--- config.mk ---
export PLATFORM = ihp-sg13g2
export DESIGN_NAME = cic_decim_iq
export DESIGN_NICKNAME = d
export VERILOG_FILES = /design/src/rtl/cic_decim_iq.sv
export SDC_FILE = /design/constraint.sdc
export NUM_CORES = 2
export LEC_CHECK = 0
export BUFFER_PORTS_ARGS = -buffer_cell sg13g2_buf_4
export CAP_MARGIN = 20
export CORE_ASPECT_RATIO = 0.5
export CORE_MARGIN = 30
export CORE_UTILIZATION = 52
export CTS_BUF_LIST = sg13g2_buf_4
export CTS_CLUSTER_DIAMETER = 30
export CTS_CLUSTER_SIZE = 5
export DETAILED_ROUTE_END_ITERATION = 10
export PLACE_DENSITY = 0.81
export SYNTH_ARGS = -nofsm -noshare
export SYNTH_HDL_FRONTEND = slang
export SYNTH_SLANG_ARGS = --single-unit
--- constraint.sdc ---
create_clock -name CIC_CLK -period 3.55 [get_ports CIC_CLK]
set_input_delay 0 -clock CIC_CLK [delete_from_list [all_inputs] [get_ports CIC_CLK]]
set_output_delay 0 -clock CIC_CLK [all_outputs]
set_load 0.05 [all_outputs]
--- src/rtl/cic_decim_iq.sv ---
// Two-channel (I/Q) CIC decimator: per-channel integrator cascade, strobed comb pipeline,
// truncating output scaler, small output FIFO with DATA_RDY/DATA_ACK readout and sticky overflow.
module cic_decim_iq #(
   parameter int STAGES     = 3,
   parameter int DECIM      = 64,
   parameter int IN_W       = 12,
   parameter int OUT_W      = 16,
   parameter int FIFO_DEPTH = 4
) (
   input  logic                    CIC_CLK,
   input  logic                    RST_N,
   input  logic signed [IN_W-1:0]  IN_I,
   input  logic signed [IN_W-1:0]  IN_Q,
   input  logic                    IN_VALID,
   output logic signed [OUT_W-1:0] OUT_I,
   output logic signed [OUT_W-1:0] OUT_Q,
   output logic                    DATA_RDY,
   input  logic                    DATA_ACK,
   output logic                    OVF,
   input  logic                    OVF_CLR
);

   localparam int CNT_W = $clog2(DECIM);
   localparam int ACC_W = IN_W + STAGES * CNT_W;
   localparam int PTR_W = $clog2(FIFO_DEPTH);
   localparam logic [CNT_W-1:0] CNT_LAST = CNT_W'(DECIM - 1);
   localparam logic [PTR_W:0]   CNT_FULL = (PTR_W + 1)'(FIFO_DEPTH);
   localparam logic [PTR_W:0]   CNT_ONE  = (PTR_W + 1)'(1);

   typedef logic signed [ACC_W-1:0] acc_t;
   typedef logic signed [OUT_W-1:0] out_t;

   // Keep the top OUT_W bits; the arithmetic shift floors toward negative infinity.
   function automatic out_t scale(input acc_t x);
      acc_t shifted;
      shifted = x >>> (ACC_W - OUT_W);
      return out_t'(shifted);
   endfunction

   acc_t integ_i_q [STAGES];
   acc_t integ_i_d [STAGES];
   acc_t integ_q_q [STAGES];
   acc_t integ_q_d [STAGES];

   logic [CNT_W-1:0] cnt_q, cnt_d;
   logic             strobe;

   logic [STAGES:0]  stb_q, stb_d;

   acc_t comb_i_q [STAGES];
   acc_t comb_i_d [STAGES];
   acc_t comb_q_q [STAGES];
   acc_t comb_q_d [STAGES];
   acc_t dly_i_q  [STAGES];
   acc_t dly_i_d  [STAGES];
   acc_t dly_q_q  [STAGES];
   acc_t dly_q_d  [STAGES];
   acc_t comb_in_i [STAGES];
   acc_t comb_in_q [STAGES];

   out_t fifo_i_q [FIFO_DEPTH];
   out_t fifo_i_d [FIFO_DEPTH];
   out_t fifo_q_q [FIFO_DEPTH];
   out_t fifo_q_d [FIFO_DEPTH];

   logic [PTR_W-1:0] wr_ptr_q, wr_ptr_d;
   logic [PTR_W-1:0] rd_ptr_q, rd_ptr_d;
   logic [PTR_W:0]   count_q, count_d;
   out_t             out_i_q, out_i_d;
   out_t             out_q_q, out_q_d;
   logic             ovf_q, ovf_d;

   logic             wr_req, pop, full, wr_en, ovf_evt, land_at_head;
   out_t             wr_i, wr_q;

   // ---------------- integrators and decimation counter ----------------
   always_comb begin
      for (int k = 0; k < STAGES; k++) begin
         integ_i_d[k] = integ_i_q[k];
         integ_q_d[k] = integ_q_q[k];
      end
      cnt_d  = cnt_q;
      strobe = 1'b0;
      if (IN_VALID) begin
         integ_i_d[0] = integ_i_q[0] + acc_t'(IN_I);
         integ_q_d[0] = integ_q_q[0] + acc_t'(IN_Q);
         for (int k = 1; k < STAGES; k++) begin
            integ_i_d[k] = integ_i_q[k] + integ_i_q[k-1];
            integ_q_d[k] = integ_q_q[k] + integ_q_q[k-1];
         end
         strobe = (cnt_q == CNT_LAST);
         cnt_d  = strobe ? '0 : cnt_q + 1'b1;
      end
   end

   // ---------------- comb pipeline, one stage per edge after the strobe ----------------
   always_comb begin
      comb_in_i[0] = integ_i_q[STAGES-1];
      comb_in_q[0] = integ_q_q[STAGES-1];
      for (int k = 1; k < STAGES; k++) begin
         comb_in_i[k] = comb_i_q[k-1];
         comb_in_q[k] = comb_q_q[k-1];
      end
   end

   always_comb begin
      stb_d[0] = strobe;
      for (int k = 1; k <= STAGES; k++) begin
         stb_d[k] = stb_q[k-1];
      end
      for (int k = 0; k < STAGES; k++) begin
         comb_i_d[k] = comb_i_q[k];
         comb_q_d[k] = comb_q_q[k];
         dly_i_d[k]  = dly_i_q[k];
         dly_q_d[k]  = dly_q_q[k];
         if (stb_q[k]) begin
            comb_i_d[k] = comb_in_i[k] - dly_i_q[k];
            comb_q_d[k] = comb_in_q[k] - dly_q_q[k];
            dly_i_d[k]  = comb_in_i[k];
            dly_q_d[k]  = comb_in_q[k];
         end
      end
   end

   // ---------------- output FIFO and overflow flag ----------------
   always_comb begin
      wr_req  = stb_q[STAGES];
      wr_i    = scale(comb_i_q[STAGES-1]);
      wr_q    = scale(comb_q_q[STAGES-1]);
      pop     = DATA_ACK && (count_q != '0);
      full    = (count_q == CNT_FULL);
      wr_en   = wr_req && (!full || pop);
      ovf_evt = wr_req && full && !pop;
      // The new pair becomes the head when nothing older survives this edge.
      land_at_head = wr_en && ((count_q == '0) || ((count_q == CNT_ONE) && pop));

      fifo_i_d = fifo_i_q;
      fifo_q_d = fifo_q_q;
      wr_ptr_d = wr_ptr_q;
      rd_ptr_d = rd_ptr_q;
      count_d  = count_q;
      if (wr_en) begin
         fifo_i_d[wr_ptr_q] = wr_i;
         fifo_q_d[wr_ptr_q] = wr_q;
         wr_ptr_d           = wr_ptr_q + 1'b1;
      end
      if (pop) begin
         rd_ptr_d = rd_ptr_q + 1'b1;
      end
      case ({wr_en, pop})
         2'b10:   count_d = count_q + 1'b1;
         2'b01:   count_d = count_q - 1'b1;
         default: count_d = count_q;
      endcase

      out_i_d = out_i_q;
      out_q_d = out_q_q;
      if (land_at_head) begin
         out_i_d = wr_i;
         out_q_d = wr_q;
      end else if (count_d != '0) begin
         out_i_d = fifo_i_q[rd_ptr_d];
         out_q_d = fifo_q_q[rd_ptr_d];
      end

      ovf_d = ovf_evt | (ovf_q & ~OVF_CLR);
   end

   always_ff @(posedge CIC_CLK) begin
      if (!RST_N) begin
         for (int k = 0; k < STAGES; k++) begin
            integ_i_q[k] <= '0;
            integ_q_q[k] <= '0;
            comb_i_q[k]  <= '0;
            comb_q_q[k]  <= '0;
            dly_i_q[k]   <= '0;
            dly_q_q[k]   <= '0;
         end
         cnt_q    <= '0;
         stb_q    <= '0;
         wr_ptr_q <= '0;
         rd_ptr_q <= '0;
         count_q  <= '0;
         out_i_q  <= '0;
         out_q_q  <= '0;
         ovf_q    <= 1'b0;
      end else begin
         integ_i_q <= integ_i_d;
         integ_q_q <= integ_q_d;
         comb_i_q  <= comb_i_d;
         comb_q_q  <= comb_q_d;
         dly_i_q   <= dly_i_d;
         dly_q_q   <= dly_q_d;
         cnt_q     <= cnt_d;
         stb_q     <= stb_d;
         wr_ptr_q  <= wr_ptr_d;
         rd_ptr_q  <= rd_ptr_d;
         count_q   <= count_d;
         out_i_q   <= out_i_d;
         out_q_q   <= out_q_d;
         ovf_q     <= ovf_d;
      end
   end

   // Storage needs no reset: only entries behind a valid count are ever read.
   always_ff @(posedge CIC_CLK) begin
      fifo_i_q <= fifo_i_d;
      fifo_q_q <= fifo_q_d;
   end

   assign OUT_I    = out_i_q;
   assign OUT_Q    = out_q_q;
   assign DATA_RDY = (count_q != '0);
   assign OVF      = ovf_q;

endmodule

==> results_dict.tcl <==
set metrics [dict create \
    clk_pin_slew_ns 0.04 \
    synth_comb_area_leader "simple AND/OR/NAND/NOR gates" \
    avgViaCountPerCell 5.79 \
    drc 0 \
    p_leak_nw 4640 \
    placed_area_sq_mm 0.0840 \
    power_density_mw_per_mm2 195 \
    die_width_um 620 \
    die_area_sq_mm 0.211 \
    setup_tns_ns 0 \
    yosys_warnings 1 \
    max_freq_mhz 337 \
    end_kind "flip-flop" \
    cts_tree "built" \
    cts_made_buffers 221 \
    setup-violations-final 0 \
    intPower_mw 14.0 \
    cp.arrival_ns 3.44 \
    clock_path_buffers 4 \
    syn_area_sq_mm 0.0816 \
    power_frac_comb_pct 8.8 \
    core_sq_mm 0.157 \
    die-height_um 340 \
    seqPwrFrac_pct 63.7 \
    ys_types 45 \
    drv_fanout 1 \
    synth_seq_cells 690 \
    p_sw_share_pct 19.3 \
    fin_crit_sh_pct 83.6 \
    first_iter_violations 1886 \
    routedWlPerCell_um 21.3 \
    clock-sinks 690 \
    row_count 74 \
    initial_core_util_pct 52.1 \
    cts-root-buf "buf_4" \
    period_minus_slack_ns 2.97 \
    rsz0062_at_grt "false" \
    drt-pass1-iter-count 5 \
    peakVddDrop_mv 5.43 \
    h-tree-depth 5 \
    criticalPathCategory "reg -> reg" \
    synth_compound_area_share_pct 11.4 \
    syn_inst 5634 \
    critPathRequiredTime_ns 4.03 \
    yosysSeqAreaShare_pct 41.4 \
    p_switching_mw 3.33 \
    synth-simple-area-share_pct 24.0 \
    hold_path.class "in -> reg" \
    finalMaxSlewViolations 0 \
    p_clk_share_pct 27.5 \
    crit_slowest_cell "nor4_2" \
    slew_headroom_pct 66.7 \
    whs_ns 0.0727 \
    grt_usage_pct 8.12 \
    cts_setup_buffers 0 \
    worstMarginPinSlew_ns 0.836 \
    gp_congestion 0.472 \
    maxCapViolations 0 \
    hold_viol_final 0 \
    cp_slowest_stage_delay_ns 0.32 \
    design_area_sq_mm 0.0889 \
    grt_pass1_vias 36848 \
    nets 6311 \
    crit_top_cell "a221oi_1" \
    crit_path_max_fanout 6 \
    synth_mux_area_share_pct 5.12 \
    routed_wl_mm 136 \
    grt_overflow 0 \
    critPathBufInv 0 \
    clkLatencyLatePin_ns 0.61 \
    synth_ff_type "dfrbpq_1" \
    avgSynthCellArea_sq_um 14.5 \
    grt_max_degree 17 \
    hold_buffers 50 \
    synth-xor-area-share_pct 9.63 \
    diodes 0 \
    antenna_found_initial 0 \
    syn_to_final_growth_pct 8.97 \
    ant_nets 0 \
    run_status "complete, but fails checks" \
    crit_family "compound AO/OA/AOI/OAI gates" \
    ios 63 \
    cts-resized-gates 0 \
    tap_cells 0 \
    dpl.hpwl_mm 104 \
    drive_above_1_share_pct 5.87 \
    violations "max-fanout violations" \
    grt_pass1_wl_mm 223 \
    route.vias.total 36946 \
    total_power_mw 17.3 \
    port_buffers 62 \
    worstPathCellList "a22oi_1, or3_2, nand3_1, a221oi_1, o21ai_1, a221oi_1, nor4_1, nor4_2, nand2_2, o21ai_1, a221oi_1, a21o_1, nand3b_1, a221oi_1, xnor2_1, nor2_1" \
    start_kind "flip-flop" \
    clock_skew_ns 0.0330 \
]
cells in the mapped netlist (all sizes together) (111+ instances only):
| library cell | number | area [sq um] |
|---|---|---|
| buf | 702 | 5800 |
| xor2 | 184 | 2670 |
| dfrbpq | 690 | 33800 |
| nand2 | 792 | 5760 |
| o21ai | 333 | 3020 |
| nand2b | 203 | 1860 |
| nor2b | 150 | 1370 |
| nand3 | 133 | 1210 |
| a21oi | 454 | 4150 |
| inv | 198 | 1090 |
| nor2 | 614 | 4460 |
| nor3 | 111 | 1040 |
| xnor2 | 357 | 5180 |
| mux2 | 163 | 2960 |
registers in the layout (all words and copies together), names as in the netlist:
signal and flops:
OUT_I 16, OUT_Q 16, OVF 1, cnt_q 6
comb_i_q 76, comb_in_i 30, comb_in_q 90, comb_q_q 16
count_q 3, dly_i_q 90, dly_q_q 90, fifo_i_q 64
fifo_q_q 64, integ_i_q 60, integ_q_q 60, rd_ptr_q 2
stb_q 4, wr_ptr_q 2
path summary, 6_finish.rpt:
check	start	to	slack (ns)	cells past startpoint
worst max-delay path	integ_i_q[61]$_SDFFE_PN0P_	integ_i_q[88]$_SDFFE_PN0P_	0.58	16
worst min-delay path	RST_N	dly_q_q[86]$_SDFFE_PN0P_	0.07	4
worst max register to register	integ_i_q[61]$_SDFFE_PN0P_	integ_i_q[88]$_SDFFE_PN0P_	0.58	16
worst min register to register	dly_i_q[0]$_SDFFE_PN0P_	dly_i_q[0]$_SDFFE_PN0P_	0.30	2
worst register-to-register path, stage delays in order, from the launching register on:
cell and delay [ns]:
dfrbpq_1 0.24, a22oi_1 0.13, or3_2 0.13, nand3_1 0.13, a221oi_1 0.22, o21ai_1 0.18, a221oi_1 0.28, nor4_1 0.12
nor4_2 0.32, nand2_2 0.15, o21ai_1 0.14, a221oi_1 0.12, a21o_1 0.19, nand3b_1 0.13, a221oi_1 0.17, xnor2_1 0.13
nor2_1 0.05
per-stage QoR:
| stage | worst slack, ns | utilization (%) | instances |
|---|---|---|---|
| 2_1_floorplan | 1.07 | - | 6323 |
| 3_3_place_gp | 0.842 | 53.7 | 6009 |
| 3_5_place_dp | 0.656 | 53.7 | 6009 |
| 4_1_cts | 0.635 | 56.8 | 6385 |
| 5_1_grt | 0.324 | 56.8 | 6385 |
| 6_report | 0.582 | 56.8 | 6385 |
power groups by stage:
| stage | clock network (mW) | registers [mW] | logic [mW] |
|---|---|---|---|
| final | 4.76 | 11.0 | 1.52 |
| after global routing | 5.21 | 11.1 | 1.69 |
| after CTS | 4.80 | 11.0 | 1.49 |
| after detailed placement | 0 | 11.2 | 1.42 |
| after global placement | 0 | 11.1 | 1.36 |
| after floorplan | 0 | 10.9 | 1.43 |
layout make-up:
cell class                      count  area (sq um)
Sequential cell                   690         33800
Clock buffer                      233          3380
Timing Repair Buffer              438          4080
Tie cell                          690          5010
Fill cell                        8318         67700
Multi-Input combinational cell   4043         40900
Inverter                          198          1090
Clock inverter                     93           653
cells by family (layout without fill, tap and decap cells):
group / count (synthesis) / in the layout
buffers and inverters: 900 / 962
XOR/XNOR: 541 / 541
other: 1 / 690
AO/OA/AOI/OAI: 950 / 950
flip-flops: 690 / 690
multiplexers: 195 / 195
AND/OR/NAND/NOR: 2357 / 2357
routing by layer:
metal / vias to the layer above / track usage (%) / routed length [um]
Metal5: - / 0 / 25
Metal4: 12 / 0.154 / 4850
Metal3: 1009 / 13.3 / 60300
Metal2: 16362 / 19.6 / 71100
Metal1: 19563 / - / -
placed cells by master (no fill, tap or decap), types with 33 or more instances in the layout:
cell / instances
nor3_1: 107
nand4_1: 44
mux2_1: 162
a21o_1: 50
buf_4: 295
nor2_1: 613
xor2_1: 184
buf_1: 326
nand2b_1: 200
nand2_1: 790
nor2b_1: 147
or2_1: 68
nand3b_1: 49
xnor2_1: 357
inv_2: 35
a21oi_1: 448
a22oi_1: 46
o21ai_1: 333
nand3_1: 133
dfrbpq_1: 690
tiehi: 690
dlygate4sd3_1: 50
and2_1: 80
inv_1: 239
a221oi_1: 66
and3_1: 33
(Power assumes the default switching activity.)
